`src/rtl/camera_pkg.sv`:
```
// rtl/camera_pkg.sv - shared types and pixel conversion for camera_frame_capture
package camera_pkg;

    localparam int RGB565_W = 16;
    localparam int RGB444_W = 12;

    typedef enum logic [1:0] {
        ST_IDLE     = 2'd0,
        ST_WAIT_SOF = 2'd1,
        ST_CAPTURE  = 2'd2
    } cap_state_t;

    // Keep the top four bits of each colour channel.
    function automatic logic [RGB444_W-1:0] rgb565_to_rgb444(input logic [RGB565_W-1:0] px);
        return {px[15:12], px[10:7], px[4:1]};
    endfunction

endpackage

```
`src/rtl/pixel_coord_counter.sv`:
```
// rtl/pixel_coord_counter.sv - x/y pixel position tracking, crop window test, optional frame check (FRAME_CHECK_EN)
module pixel_coord_counter #(
    parameter int SRC_W   = 640,
    parameter int SRC_H   = 480,
    parameter int CROP_X0 = 0,
    parameter int CROP_Y0 = 0,
    parameter int OUT_W   = 640,
    parameter int OUT_H   = 480
) (
    input  logic i_clk,
    input  logic i_reset,
    input  logic i_pixel_valid,
    input  logic i_frame_done,
    output logic o_pixel_hit,
    output logic o_frame_err
);

    localparam int XW = (SRC_W > 1) ? $clog2(SRC_W) : 1;
    localparam int YW = $clog2(SRC_H + 1);

    logic [XW-1:0] r_x;
    logic [YW-1:0] r_y;
    int            w_x;
    int            w_y;
    logic          w_line_end;
    logic          w_saturated;
    logic          w_in_window;

    assign w_x         = int'(r_x);
    assign w_y         = int'(r_y);
    assign w_line_end  = (w_x == SRC_W - 1);
    assign w_saturated = (w_y == SRC_H);
    assign w_in_window = (w_y >= CROP_Y0) && (w_y < CROP_Y0 + OUT_H) &&
                         (w_x >= CROP_X0) && (w_x < CROP_X0 + OUT_W);
    assign o_pixel_hit = i_pixel_valid && w_in_window;

    // Position advances per valid pixel; lines wrap on count, y holds at SRC_H once the frame is full.
    always_ff @(posedge i_clk) begin
        if (i_reset || i_frame_done) begin
            r_x <= '0;
            r_y <= '0;
        end else if (i_pixel_valid && !w_saturated) begin
            if (w_line_end) begin
                r_x <= '0;
                r_y <= r_y + 1'b1;
            end else begin
                r_x <= r_x + 1'b1;
            end
        end
    end

`ifdef FRAME_CHECK_EN
    logic r_frame_err;
    logic w_frame_full;

    // A pixel arriving together with frame_done still counts toward the ending frame.
    assign w_frame_full = (w_saturated && (w_x == 0)) ||
                          (i_pixel_valid && (w_y == SRC_H - 1) && w_line_end);

    // Flag short/long frames at frame end, and any pixel beyond the last line.
    always_ff @(posedge i_clk) begin
        if (i_reset) begin
            r_frame_err <= 1'b0;
        end else begin
            r_frame_err <= (i_frame_done && !w_frame_full) ||
                           (i_pixel_valid && w_saturated);
        end
    end

    assign o_frame_err = r_frame_err;
`else
    assign o_frame_err = 1'b0;
`endif

endmodule

```
`src/rtl/camera_frame_capture.sv`:
```
// rtl/camera_frame_capture.sv - frame-aligned crop/convert capture into frame buffer port A (option: FRAME_CHECK_EN)
module camera_frame_capture
    import camera_pkg::*;
#(
    parameter int SRC_W   = 640,
    parameter int SRC_H   = 480,
    parameter int CROP_X0 = 0,
    parameter int CROP_Y0 = 0,
    parameter int OUT_W   = 640,
    parameter int OUT_H   = 480,
    parameter int ADDR_W  = 19
) (
    input  logic                i_clk,
    input  logic                i_reset,
    input  logic                i_capture_req,
    input  logic                i_mode_continuous,
    input  logic [RGB565_W-1:0] i_pixel_data,
    input  logic                i_pixel_valid,
    input  logic                i_frame_done,
    output logic                o_capture_busy,
    output logic                o_capture_done,
    output logic [7:0]          o_frames_captured,
    output logic [ADDR_W-1:0]   o_mem_addr,
    output logic [RGB444_W-1:0] o_mem_data,
    output logic                o_mem_we,
    output logic                o_frame_err
);

    localparam int TOTAL = OUT_W * OUT_H;

    cap_state_t            r_state;
    cap_state_t            w_next_state;
    logic                  w_done;
    logic                  w_frame_end;
    logic                  w_pixel_hit;
    logic                  w_write;
    logic [ADDR_W:0]       r_addr_cnt;
    logic [ADDR_W-1:0]     r_mem_addr;
    logic [RGB444_W-1:0]   r_mem_data;
    logic                  r_mem_we;
    logic                  r_capture_done;
    logic [7:0]            r_frames;

    pixel_coord_counter #(
        .SRC_W   (SRC_W),
        .SRC_H   (SRC_H),
        .CROP_X0 (CROP_X0),
        .CROP_Y0 (CROP_Y0),
        .OUT_W   (OUT_W),
        .OUT_H   (OUT_H)
    ) u_coord (
        .i_clk         (i_clk),
        .i_reset       (i_reset),
        .i_pixel_valid (i_pixel_valid),
        .i_frame_done  (i_frame_done),
        .o_pixel_hit   (w_pixel_hit),
        .o_frame_err   (o_frame_err)
    );

    // State register.
    always_ff @(posedge i_clk) begin
        if (i_reset) begin
            r_state <= ST_IDLE;
        end else begin
            r_state <= w_next_state;
        end
    end

    // Next state; capture only ever starts on a frame boundary.
    always_comb begin
        w_next_state = r_state;
        w_done       = 1'b0;
        w_frame_end  = 1'b0;
        case (r_state)
            ST_IDLE: begin
                if (i_capture_req) begin
                    w_next_state = ST_WAIT_SOF;
                end
            end
            ST_WAIT_SOF: begin
                if (i_frame_done) begin
                    w_next_state = ST_CAPTURE;
                end
            end
            ST_CAPTURE: begin
                if (i_frame_done) begin
                    w_frame_end = 1'b1;
                    if (!i_mode_continuous) begin
                        w_next_state = ST_IDLE;
                        w_done       = 1'b1;
                    end
                end
            end
            default: w_next_state = ST_IDLE;
        endcase
    end

    // The bound on the address counter keeps a malformed frame from writing past the window.
    assign w_write = (r_state == ST_CAPTURE) && w_pixel_hit &&
                     (r_addr_cnt < (ADDR_W + 1)'(TOTAL));

    // Registered write port, running address and completion bookkeeping.
    always_ff @(posedge i_clk) begin
        if (i_reset) begin
            r_addr_cnt     <= '0;
            r_mem_addr     <= '0;
            r_mem_data     <= '0;
            r_mem_we       <= 1'b0;
            r_capture_done <= 1'b0;
            r_frames       <= '0;
        end else begin
            r_mem_we       <= w_write;
            r_capture_done <= w_done;
            if (w_write) begin
                r_mem_addr <= r_addr_cnt[ADDR_W-1:0];
                r_mem_data <= rgb565_to_rgb444(i_pixel_data);
            end
            if (i_frame_done) begin
                r_addr_cnt <= '0;
            end else if (w_write) begin
                r_addr_cnt <= r_addr_cnt + 1'b1;
            end
            if (w_frame_end) begin
                r_frames <= r_frames + 1'b1;
            end
        end
    end

    assign o_capture_busy    = (r_state != ST_IDLE);
    assign o_capture_done    = r_capture_done;
    assign o_frames_captured = r_frames;
    assign o_mem_addr        = r_mem_addr;
    assign o_mem_data        = r_mem_data;
    assign o_mem_we          = r_mem_we;

endmodule

```
`config.mk`:
```
export PLATFORM = ihp-sg13g2
export DESIGN_NAME = camera_frame_capture
export DESIGN_NICKNAME = d
export VERILOG_FILES = /design/src/rtl/camera_pkg.sv /design/src/rtl/pixel_coord_counter.sv /design/src/rtl/camera_frame_capture.sv
export SDC_FILE = /design/constraint.sdc
export NUM_CORES = 1
export LEC_CHECK = 0
export ABC_AREA = 1
export BUFFER_PORTS_ARGS = -buffer_cell sg13g2_buf_2
export CORE_MARGIN = 30
export CORE_UTILIZATION = 55
export DETAILED_ROUTE_END_ITERATION = 8
export MAX_ROUTING_LAYER = Metal4
export PLACE_DENSITY_LB_ADDON = 0.2
export SLEW_MARGIN = 10
export SYNTH_ARGS = -nofsm -noshare
export SYNTH_HDL_FRONTEND = slang
export SYNTH_HIERARCHICAL = 1
export SYNTH_SLANG_ARGS = --single-unit
export TNS_END_PERCENT = 100
```
`constraint.sdc`:
```
create_clock -name i_clk -period 1.36 [get_ports i_clk]
set_input_delay 0.068 -clock i_clk [delete_from_list [all_inputs] [get_ports i_clk]]
set_output_delay 0.068 -clock i_clk [all_outputs]
set_load 0.05 [all_outputs]
```
==> load_flow_metrics.sql, run 1 <==
INSERT INTO impl_metrics (metric_group, metric, value, unit) VALUES
('status', 'outcome', 'complete, but fails checks', ''),
('status', 'failing_checks', 'fanout limit', ''),
('power', 'overall_power', '5.14', 'mW'),
('logic_synthesis', 'leading_cell_type_by_number_of_instances_after_synthesis', 'dfrbpq_1', ''),
('logic_synthesis', 'synth-compound-area-share', '12.1', '%'),
('routing', 'routed_length_per_instance', '20.3', 'µm'),
('logic_synthesis', 'yosys_most_used_dff', 'dfrbpq_1', ''),
('logic_synthesis', 'synth_top_area_cells', 'dfrbpq_1 (57%), a21oi_1 (6.8%), nand2_1 (5.7%)', ''),
('logic_synthesis', 'synth_xor_xnor_area_share', '0.412', '%'),
('layout', 'area_delta_synth_final', '30.9', '%'),
('global_routing', 'grt_max_degree', '17', ''),
('timing', 'finalHoldViolations', '0', ''),
('routing', 'top_signal_layer_used', 'Metal4', ''),
('routing', 'drcViolationCount', '0', ''),
('run', 'maxCapViolCount', '0', ''),
('placed_design', 'place.detailed.instances', '611', ''),
('logic_synthesis', 'synth_commonest_cells', 'dfrbpq_1 (82), inv_1 (67), nand2_1 (55)', ''),
('global_routing', 'antenna_found_initial', '0', ''),
('layout', 'post-route-util', '74.6', '%'),
('logic_synthesis', 'synth.area.mux_share', '0', '%'),
('placed_design', 'post-place-ws', '0.00214', 'ns'),
('logic_synthesis', 'synth_cells', '450', ''),
('die', 'row_count', '29', ''),
('die', 'design.die.area', '30000', 'µm²'),
('layout', 'instances_no_fill', '670', ''),
('logic_synthesis', 'synth_cell_type_count', '26', ''),
('layout', 'drive_gt1_share', '18.4', '%'),
('routing', 'drt_first_pass_iters', '4', ''),
('timing', 'highest_achievable_clock_rate', '748', 'MHz'),
('routing', 'drt_first_iter_violations', '185', ''),
('worst_hold_path', 'holdPathStages', '4', ''),
('clock_network', 'tritoncts', 'done', ''),
('global_routing', 'grt.overflow.total', '0', ''),
('placed_design', 'place.detailed.hpwl', '9830', 'µm'),
('setup_path', 'critPathMaxStageDelay', '0.20', 'ns'),
('global_routing', 'grt_first_pass_wirelength', '21000', 'µm'),
('timing', 'final.period_utilization', '98.3', '%'),
('routing', 'detailroute.via_count', '3423', ''),
('timing', 'totalNegativeSetupSlack', '0', 'ns'),
('logic_synthesis', 'syn_area', '7050', 'µm²'),
('logic_synthesis', 'synth_comb_area_leader', 'simple AND/OR/NAND/NOR gates', ''),
('timing', 'setup-violations-final', '0', ''),
('worst_hold_path', 'worstHoldPathType', 'input port to flip-flop', ''),
('clock_network', 'clkLatencyLatePin', '0.33', 'ns'),
('setup_path', 'worstRegToRegCells', '13', ''),
('timing', 'tightestPinTransition', '0.243', 'ns'),
('placed_design', 'port_buffer_cells', '59', ''),
('worst_hold_path', 'min_delay_worst_endpoint', 'u_coord/r_x[4]', ''),
('logic_synthesis', 'ys_ff_latch', '82', ''),
('global_routing', 'first_global_vias', '3446', ''),
('placed_design', 'gp_congestion', '0.678', ''),
('setup_path', 'worstSetupPathType', 'flip-flop to flip-flop', ''),
('die', 'design.core.area', '12400', 'µm²'),
('setup_path', 'arrival', '1.53', 'ns'),
('power', 'worst_ir_drop_vdd', '6.85', 'mV'),
('setup_path', 'worstPathCellList', 'inv_2 -> a21oi_2 -> nor3_2 -> and3_1 -> nand2_2 -> nor2_2 -> nand2_2 -> buf_1 -> buf_1 -> buf_1 -> inv_1 -> nor2_1 -> nor3_1', ''),
('setup_path', 'worst_setup_path_end_kind', 'flip-flop', ''),
('timing', 'fanout_violations', '1', ''),
('logic_synthesis', 'synthesized_area_per_cell', '15.7', 'µm²'),
('clock_network', 'cts_buffers', '17', ''),
('routing', 'post_drt_via_cell_ratio', '5.11', ''),
('clock_network', 'cts-root-buf', 'buf_4', ''),
('clock_network', 'clock-sinks', '82', ''),
('routing', 'routed-wl-metal4', '276', 'µm'),
('die', 'nWellTaps', '0', ''),
('setup_path', 'timing.critical_path.slowest_stage_cell', 'dfrbpq_1', ''),
('clock_network', 'cts.htree.levels', '4', ''),
('layout', 'final_cell_area', '9220', 'µm²'),
('routing', 'routed_wirelength', '13600', 'µm'),
('placed_design', 'postPlaceCellArea', '8330', 'µm²'),
('setup_path', 'worst-path-max-fanout', '4', '');
-- placed cells by master, fill, tap and decap left out, drive strengths merged --
cell         count
nand2b           4
dfrbpq          82
nor3            34
inv             82
and3             1
buf            122
nand3           13
nand4            5
xor2             2
a21oi           54
nor4             1
nor2            53
o21ai           39
nor2b           13
tielo            1
tiehi           82
nand3b           2
dlygate4sd3     18
nand2           62
-- repair_timing --
item / in CTS / in global routing
pin swaps: 0 / 7
gates resized for setup: 1 / 18
endpoints found under the setup margin: 1 / 40
hold buffers: 18 / 0
endpoints found under the hold margin: 18 / 0
setup buffers: 0 / 10
-- registers in the layout, summed over array words and instances (netlist names) --
name,count
r_state,2
o_frames_captured,8
o_capture_done,1
u_coord/r_y,9
r_addr_cnt,20
o_mem_addr,19
o_mem_we,1
u_coord/r_x,10
o_mem_data,12
-- how the worst max path moves through the flow --
stage              startpoint        endpoint  slack (ns)
2_1_floorplan  u_coord/r_y[5]  r_addr_cnt[14]        0.17
3_3_place_gp   u_coord/r_x[7]   o_mem_data[2]        0.06
3_5_place_dp   u_coord/r_x[7]   o_mem_data[2]       0.002
4_1_cts        u_coord/r_x[7]   o_mem_data[2]        0.02
5_1_grt        u_coord/r_x[7]  r_addr_cnt[11]       -0.04
6_report       u_coord/r_x[7]   r_addr_cnt[9]        0.02
-- per-layer routing --
layer   vias up  track usage [%]
Metal4        0                0
Metal2     1501             14.7
Metal3       60             9.67
Metal5        -                -
Metal1     1862                -
-- tightest hold or removal path: cells and delay by family --
family	cells	cell delay [ns]
and+or+nand+nor	2	0.17
buffers and inverters	1	0.06
AOI/OAI and AO/OA	1	0.05
-- final cells by class --
class	count	area [µm²]
Inverter	68	381
Fill cell	536	3140
Tie cell	83	602
Clock inverter	14	76.2
Timing Repair Buffer	123	1220
Clock buffer	17	392
Sequential cell	82	4020
Multi-Input combinational cell	283	2530
-- logic make-up (layout without fill, tap and decap cells) --
| kind of cell | count (synthesis) | after routing |
|---|---|---|
| and+or+nand+nor | 188 | 188 |
| AOI/OAI and AO/OA | 93 | 93 |
| DFF | 82 | 82 |
| buffers and inverters | 82 | 222 |
| other | 3 | 83 |
| xor gates and xnor gates | 2 | 2 |
-- report_power, final --
part | internal [mW] | total [mW] | switching (mW)
Combinational | 0.0925 | 0.264 | 0.171
Clock | 0.917 | 1.56 | 0.638
Sequential | 3.31 | 3.32 | 0.0128
No activity file was read; power rests on OpenSTA's default activity.
==> inputs of run 2 (changes only) <==
--- a/config.mk
+++ b/config.mk
@@ -6,7 +6,7 @@
 export NUM_CORES = 1
 export LEC_CHECK = 0
 export ABC_AREA = 1
-export BUFFER_PORTS_ARGS = -buffer_cell sg13g2_buf_2
+export BUFFER_PORTS_ARGS = -buffer_cell sg13g2_buf_4
 export CORE_MARGIN = 30
 export CORE_UTILIZATION = 55
 export DETAILED_ROUTE_END_ITERATION = 8
==> run 2 against run 1 <==
Net effect:
- the run still ends with fanout limit unresolved
- die area is the same
- sequential share of layout area shrank 1.4 points
- clock power is essentially flat
- clock skew grew 0.0053 ns
- final area grew 3.4%
- sequential power is essentially flat
- largest power group unchanged
- maximum frequency grew 5.6%
- combinational power grew 9.1%
==> load_flow_metrics.sql, run 2 (synthesized netlist as in run 1, its figures left out) <==
INSERT INTO impl_metrics (metric_group, metric, value, unit) VALUES
('status', 'outcome', 'complete, but fails checks', ''),
('status', 'failing_checks', 'fanout limit', ''),
('setup_path', 'crit_top_cell', 'nor3_2', ''),
('clock_network', 'clock-sinks', '82', ''),
('timing', 'timing.max_slew.rel_slack', '91.0', '%'),
('setup_path', 'worst_setup_path_end_kind', 'flip-flop', ''),
('timing', 'tightestPinTransition', '0.226', 'ns'),
('routing', 'routed_wirelength', '14300', 'µm'),
('timing', 'fanout_violations', '1', ''),
('die', 'initial_utilization', '57.0', '%'),
('global_routing', 'grt_util_all_layers', '9.05', '%'),
('die', 'design.die.area', '30000', 'µm²'),
('global_routing', 'grt_max_degree', '17', ''),
('routing', 'drtAntennaViolNets', '0', ''),
('setup_path', 'required_time_reported_for_the_critical_path_endpoint', '1.57', 'ns'),
('clock_network', 'tritoncts', 'done', ''),
('die', 'nWellTaps', '0', ''),
('die', 'pin_count', '65', ''),
('clock_network', 'clkLatencyLatePin', '0.34', 'ns'),
('setup_path', 'worst-path-max-fanout', '2', ''),
('routing', 'detailroute.via_count', '3466', ''),
('layout', 'largest_reg_flops', '20', ''),
('die', 'design.core.area', '12400', 'µm²'),
('layout', 'layout_common_cells', 'tiehi (82), dfrbpq_1 (77), inv_1 (76), buf_4 (61), nand2_1 (52)', ''),
('routing', 'routed_length_per_instance', '21.3', 'µm'),
('timing', 'finalCriticalPeriod', '1.27', 'ns'),
('placed_design', 'port_buffer_cells', '59', ''),
('timing', 'setup-violations-final', '0', ''),
('setup_path', 'arrival', '1.48', 'ns'),
('layout', 'drive_gt1_share', '18.6', '%'),
('die', 'row_count', '29', ''),
('timing', 'hold-worst-slack', '0.0504', 'ns'),
('global_routing', 'first_global_vias', '3538', ''),
('die', 'floorplan.die.height', '173', 'µm'),
('global_routing', 'antenna_found_initial', '0', ''),
('timing', 'totalNegativeSetupSlack', '0', 'ns'),
('setup_path', 'critPathMaxStageDelay', '0.18', 'ns'),
('run', 'maxCapViolCount', '0', ''),
('routing', 'drt_first_pass_iters', '6', ''),
('worst_hold_path', 'worstHoldPathType', 'input port to flip-flop', ''),
('global_routing', 'grt.overflow.total', '0', ''),
('layout', 'area_delta_synth_final', '35.4', '%'),
('setup_path', 'worstPathCellList', 'nand2_2 -> nor3_2 -> nor3_2 -> and3_1 -> buf_1 -> nand3_1 -> nor3_2 -> nand3_1 -> nand2_1 -> nand2_1 -> nor2b_1', ''),
('layout', 'layout_commonest_cell', 'tiehi', ''),
('clock_network', 'cts_buffer_depth', '2', ''),
('clock_network', 'cts_buffers', '17', ''),
('layout', 'antenna-diode-count', '0', ''),
('timing', 'finalHoldViolations', '0', ''),
('global_routing', 'grt_first_pass_wirelength', '22900', 'µm'),
('placed_design', 'place.detailed.hpwl', '10300', 'µm'),
('timing', 'final.period_utilization', '93.1', '%'),
('routing', 'drt_first_iter_violations', '193', ''),
('timing', 'finalClockSkew', '0.00926', 'ns'),
('setup_path', 'worstSetupStartpointType', 'flip-flop', ''),
('clock_network', 'clkTransAtPathRegs', '0.03', 'ns'),
('timing', 'highest_achievable_clock_rate', '790', 'MHz'),
('clock_network', 'cts-root-buf', 'buf_4', ''),
('placed_design', 'gp_congestion', '0.672', ''),
('timing', 'max_slew_violation_count', '0', ''),
('die', 'die_width', '173', 'µm'),
('power', 'static-leakage-power', '241', 'nW'),
('power', 'pwr_density_cell', '542', 'nW/µm²'),
('clock_network', 'cts.htree.levels', '4', ''),
('power', 'worst_ir_drop_vdd', '11.3', 'mV'),
('routing', 'post_drt_via_cell_ratio', '5.16', ''),
('layout', 'fin_nets', '682', ''),
('setup_path', 'timing.critical_path.slowest_stage_cell', 'dfrbpq_1', ''),
('setup_path', 'worstSetupPathType', 'flip-flop to flip-flop', ''),
('routing', 'drcViolationCount', '0', ''),
('layout', 'biggest_register', 'r_addr_cnt', '');
==> run 2: cell types whose count changed in the layout (fill, tap and decap cells not counted) <==
cell      previous run  this run
buf_2               66         5
a21oi_2              2         3
inv_4                1         3
a21oi_1             52        51
inv_1               78        76
dfrbpq_2             2         5
nor2_2               6         7
buf_4                3        61
buf_1               35        42
dfrbpq_1            80        77
buf_8               18        16
nor2_1              47        46
==> run 2: where the power goes <==
group / total, mW / internal (mW) / switching (mW)
combinational: 0.288 / 0.113 / 0.175
sequential: 3.32 / 3.31 / 0.0143
clock: 1.56 / 0.917 / 0.643
==> run 2: what timing repair did <==
action,in CTS,in global routing
cloned,0,0
hold buffers,18,0
hold endpoints to repair,18,0
setup buffers,2,13
setup endpoints to repair,5,42
gates resized for setup,3,19
pin swaps,4,10
==> run 2: final cells by class <==
cell class / instances / area [µm²]
Sequential cell: 82 / 4030
Fill cell: 511 / 2820
Multi-Input combinational cell: 283 / 2540
Timing Repair Buffer: 125 / 1520
Tie cell: 83 / 602
Clock buffer: 17 / 392
Inverter: 68 / 392
Clock inverter: 14 / 76.2
==> run 2: worst paths after layout <==
kind	start	endpoint	slack, ns	cells after the start
max reg2reg	u_coord/r_y[6]	r_addr_cnt[14]	0.09	11
min reg2reg	r_addr_cnt[19]	r_addr_cnt[19]	0.27	2
min	i_pixel_valid	u_coord/r_x[0]	0.05	5
max	u_coord/r_y[6]	r_addr_cnt[14]	0.09	11
==> run 2: metal layers <==
layer,up-vias,GRT usage (%),wire length (µm)
Metal5,-,-,0
Metal4,0,0.0727,428
Metal3,85,9.92,6160
Metal2,1510,16.9,7700
Metal1,1871,-,-
==> run 2: metrics by stage <==
| step | total power [mW] | util, % | worst slack (ns) | cells | instance area [µm²] |
|---|---|---|---|---|---|
| floorplan | 3.50 | - | 0.173 | 530 | 7630 |
| global placement | 3.59 | 69.6 | 0.0478 | 608 | 8600 |
| detailed placement | 3.60 | 69.6 | 0.00306 | 608 | 8600 |
| CTS | 5.19 | 76.0 | 0.0238 | 659 | 9390 |
| global route | 5.33 | 77.2 | -0.0186 | 672 | 9540 |
| finish | 5.17 | 77.2 | 0.0934 | 672 | 9540 |
==> run 2: worst max-delay path: cells and delay by family (launching register included) <==
family / cells / cell delay, ns
and+or+nand+nor: 10 / 0.87
DFF: 1 / 0.18
buffers and inverters: 1 / 0.08
==> inputs of run 3 (changes only) <==
--- a/config.mk
+++ b/config.mk
@@ -8,7 +8,7 @@
 export ABC_AREA = 1
 export BUFFER_PORTS_ARGS = -buffer_cell sg13g2_buf_4
 export CORE_MARGIN = 30
-export CORE_UTILIZATION = 55
+export CORE_UTILIZATION = 30
 export DETAILED_ROUTE_END_ITERATION = 8
 export MAX_ROUTING_LAYER = Metal4
 export PLACE_DENSITY_LB_ADDON = 0.2
==> constraint.sdc (replaced) <==
create_clock -name i_clk -period 1.52 [get_ports i_clk]
set_input_delay 0.076 -clock i_clk [delete_from_list [all_inputs] [get_ports i_clk]]
set_output_delay 0.076 -clock i_clk [all_outputs]
set_load 0.05 [all_outputs]
==> run 3 against run 2 <==
Net effect:
- the flow still finishes with violations (fanout limit)
- sequential share of layout area shrank 0.73 points
- via count down 6.4%
- power up 7.1%
- hold slack better by 0.023 ns
- clock power grew 49%
- sequential power decreased by 10%
- routed wire length fell by 7.5%
- combinational power fell by 14%
- highest routed layer unchanged
==> load_flow_metrics.sql, run 3 (synthesized netlist as in run 1, its figures left out) <==
INSERT INTO impl_metrics (metric_group, metric, value, unit) VALUES
('clock_network', 'tritoncts', 'done', ''),
('die', 'row_count', '40', ''),
('placed_design', 'place.detailed.hpwl', '10400', 'µm'),
('setup_path', 'arrival', '1.58', 'ns'),
('global_routing', 'grt_first_pass_wirelength', '21200', 'µm'),
('timing', 'setup-violations-final', '0', ''),
('setup_path', 'worst-path-max-fanout', '6', ''),
('layout', 'largest_reg_flops', '20', ''),
('die', 'initial_utilization', '30.5', '%'),
('power', 'static-leakage-power', '889', 'nW'),
('routing', 'drtAntennaViolNets', '0', ''),
('routing', 'drt_first_pass_iters', '4', ''),
('routing', 'detailroute.via_count', '3243', ''),
('layout', 'drive_gt1_share', '16.6', '%'),
('clock_network', 'cts_buffers', '17', ''),
('timing', 'fanout_violations', '1', ''),
('die', 'design.die.area', '45500', 'µm²'),
('die', 'die_width', '213', 'µm'),
('setup_path', 'timing.critical_path.slowest_stage_cell', 'dfrbpq_1', ''),
('clock_network', 'cts-root-buf', 'buf_8', ''),
('routing', 'routed_wirelength', '13200', 'µm'),
('routing', 'post_drt_via_cell_ratio', '4.97', ''),
('timing', 'max_slew_violation_count', '0', ''),
('layout', 'layout_common_cells', 'dfrbpq_1 (82), tiehi (82), inv_1 (81), buf_4 (59), nand2_1 (55)', ''),
('timing', 'finalCriticalPeriod', '1.40', 'ns'),
('setup_path', 'worst_path_dominant_cell_family', 'simple AND/OR/NAND/NOR gates', ''),
('global_routing', 'grt.overflow.total', '0', ''),
('setup_path', 'worstSetupStartpointType', 'flip-flop', ''),
('routing', 'drt_first_iter_violations', '86', ''),
('setup_path', 'worst_setup_path_end_kind', 'flip-flop', ''),
('die', 'design.core.area', '23100', 'µm²'),
('status', 'outcome', 'complete, but fails checks', ''),
('setup_path', 'critPathMaxStageDelay', '0.21', 'ns'),
('setup_path', 'worstSetupPathType', 'flip-flop to flip-flop', ''),
('clock_network', 'clock-sinks', '82', ''),
('worst_hold_path', 'worstHoldPathType', 'input port to flip-flop', ''),
('run', 'maxCapViolCount', '0', ''),
('setup_path', 'critical_path_buf_inv_count', '2', ''),
('status', 'failing_checks', 'fanout limit', ''),
('setup_path', 'required_time_reported_for_the_critical_path_endpoint', '1.70', 'ns'),
('global_routing', 'antenna_found_initial', '0', ''),
('clock_network', 'cts.htree.levels', '4', ''),
('global_routing', 'first_global_vias', '3474', ''),
('setup_path', 'worstPathCellList', 'inv_1 -> nor3_2 -> nor3_2 -> and3_2 -> nand2_2 -> nor2_2 -> nand2_2 -> nor3_2 -> buf_1 -> nor2_1 -> nor2b_1', ''),
('layout', 'fillers', '1437', ''),
('global_routing', 'grt_util_all_layers', '5.67', '%'),
('timing', 'totalNegativeSetupSlack', '0', 'ns'),
('setup_path', 'crit_top_cell', 'nor3_2', ''),
('layout', 'biggest_register', 'r_addr_cnt', ''),
('placed_design', 'post-place-ws', '0.0612', 'ns'),
('layout', 'fin_nets', '662', ''),
('die', 'nWellTaps', '0', ''),
('clock_network', 'clkLatencyLatePin', '0.30', 'ns'),
('clock_network', 'clkTransAtPathRegs', '0.03', 'ns'),
('die', 'floorplan.die.height', '213', 'µm'),
('clock_network', 'cts_buffer_depth', '2', ''),
('layout', 'post-route-util', '42.0', '%'),
('timing', 'timing.max_slew.rel_slack', '91.8', '%'),
('routing', 'drcViolationCount', '0', ''),
('global_routing', 'grt_max_degree', '17', ''),
('timing', 'tightestPinTransition', '0.206', 'ns'),
('timing', 'final.period_utilization', '92.2', '%'),
('timing', 'final_critical_path_setup_slack', '0.118', 'ns'),
('power', 'worst_ir_drop_vdd', '12.2', 'mV'),
('placed_design', 'gp_congestion', '0.646', ''),
('placed_design', 'port_buffer_cells', '59', ''),
('global_routing', 'grt_busiest_layer', 'Metal2', ''),
('global_routing', 'metal3_usage', '6.98', '%'),
('timing', 'finalClockSkew', '0.0122', 'ns'),
('die', 'pin_count', '65', ''),
('timing', 'highest_achievable_clock_rate', '713', 'MHz'),
('power', 'overall_power', '5.54', 'mW'),
('layout', 'area_delta_synth_final', '37.5', '%'),
('routing', 'routed_length_per_instance', '20.3', 'µm'),
('layout', 'antenna-diode-count', '0', ''),
('power', 'pwr_density_cell', '572', 'nW/µm²'),
('timing', 'finalHoldViolations', '0', ''),
('global_routing', 'groute.layer.metal2.usage', '9.60', '%'),
('global_routing', 'grt.metal4_usage', '0.0674', '%');
==> run 3: cell types whose count changed in the layout (fill, tap and decap cells not counted), sizes merged <==
cell | before | now
buf | 124 | 105
dlygate4sd3 | 18 | 17
==> run 3: worst reg2reg max path, stage delays in order, from the launching register on <==
cell,delay [ns]
dfrbpq_1,0.21
inv_1,0.07
nor3_2,0.07
nor3_2,0.08
and3_2,0.17
nand2_2,0.11
nor2_2,0.10
nand2_2,0.08
nor3_2,0.17
buf_1,0.12
nor2_1,0.03
nor2b_1,0.07
==> run 3: repair_timing <==
| item | in CTS | in global routing |
|---|---|---|
| hold buffers | 17 | 0 |
| gates resized for setup | 0 | 5 |
| setup buffers | 0 | 3 |
| endpoints found under the hold margin | 17 | 0 |
| endpoints found under the setup margin | 0 | 24 |
==> run 3: path summary, 6_finish.rpt <==
| kind | start | to | slack, ns | depth (start not counted) |
|---|---|---|---|---|
| worst min-delay path | i_pixel_valid | u_coord/r_x[0] | 0.07 | 5 |
| worst max register to register | u_coord/r_y[5] | r_addr_cnt[11] | 0.12 | 11 |
| worst max-delay path | u_coord/r_y[5] | r_addr_cnt[11] | 0.12 | 11 |
| worst min register to register | r_addr_cnt[19] | r_addr_cnt[19] | 0.27 | 2 |
==> run 3: metal layers <==
metal,vias to the layer above,routed length [µm]
Metal5,-,0
Metal4,0,105
Metal3,18,6210
Metal2,1395,6900
Metal1,1830,-
==> run 3: area by class of cell <==
| class | instances | area, µm² | share of cell area, % |
|---|---|---|---|
| Inverter | 68 | 376 | 3.88 |
| Timing Repair Buffer | 105 | 1350 | 13.9 |
| Sequential cell | 82 | 4020 | 41.5 |
| Clock buffer | 17 | 749 | 7.74 |
| Clock inverter | 14 | 76.2 | 0.787 |
| Tie cell | 83 | 602 | 6.22 |
| Multi-Input combinational cell | 283 | 2520 | 26.0 |
==> run 3: power breakdown <==
part           total [mW]  switching [mW]  internal, mW
clock                2.32           0.713          1.60
sequential           2.98          0.0126          2.96
combinational       0.247           0.149        0.0978
total                5.54           0.875          4.66
==> run 3: through the flow <==
stage,hold WS (ns),std cells,cell area [µm²]
floorplan,0.135,530,7630
global placement,0.222,601,8550
detailed placement,0.223,601,8550
CTS,0.0554,649,9650
global route,0.0951,652,9690
finish,0.0734,652,9690
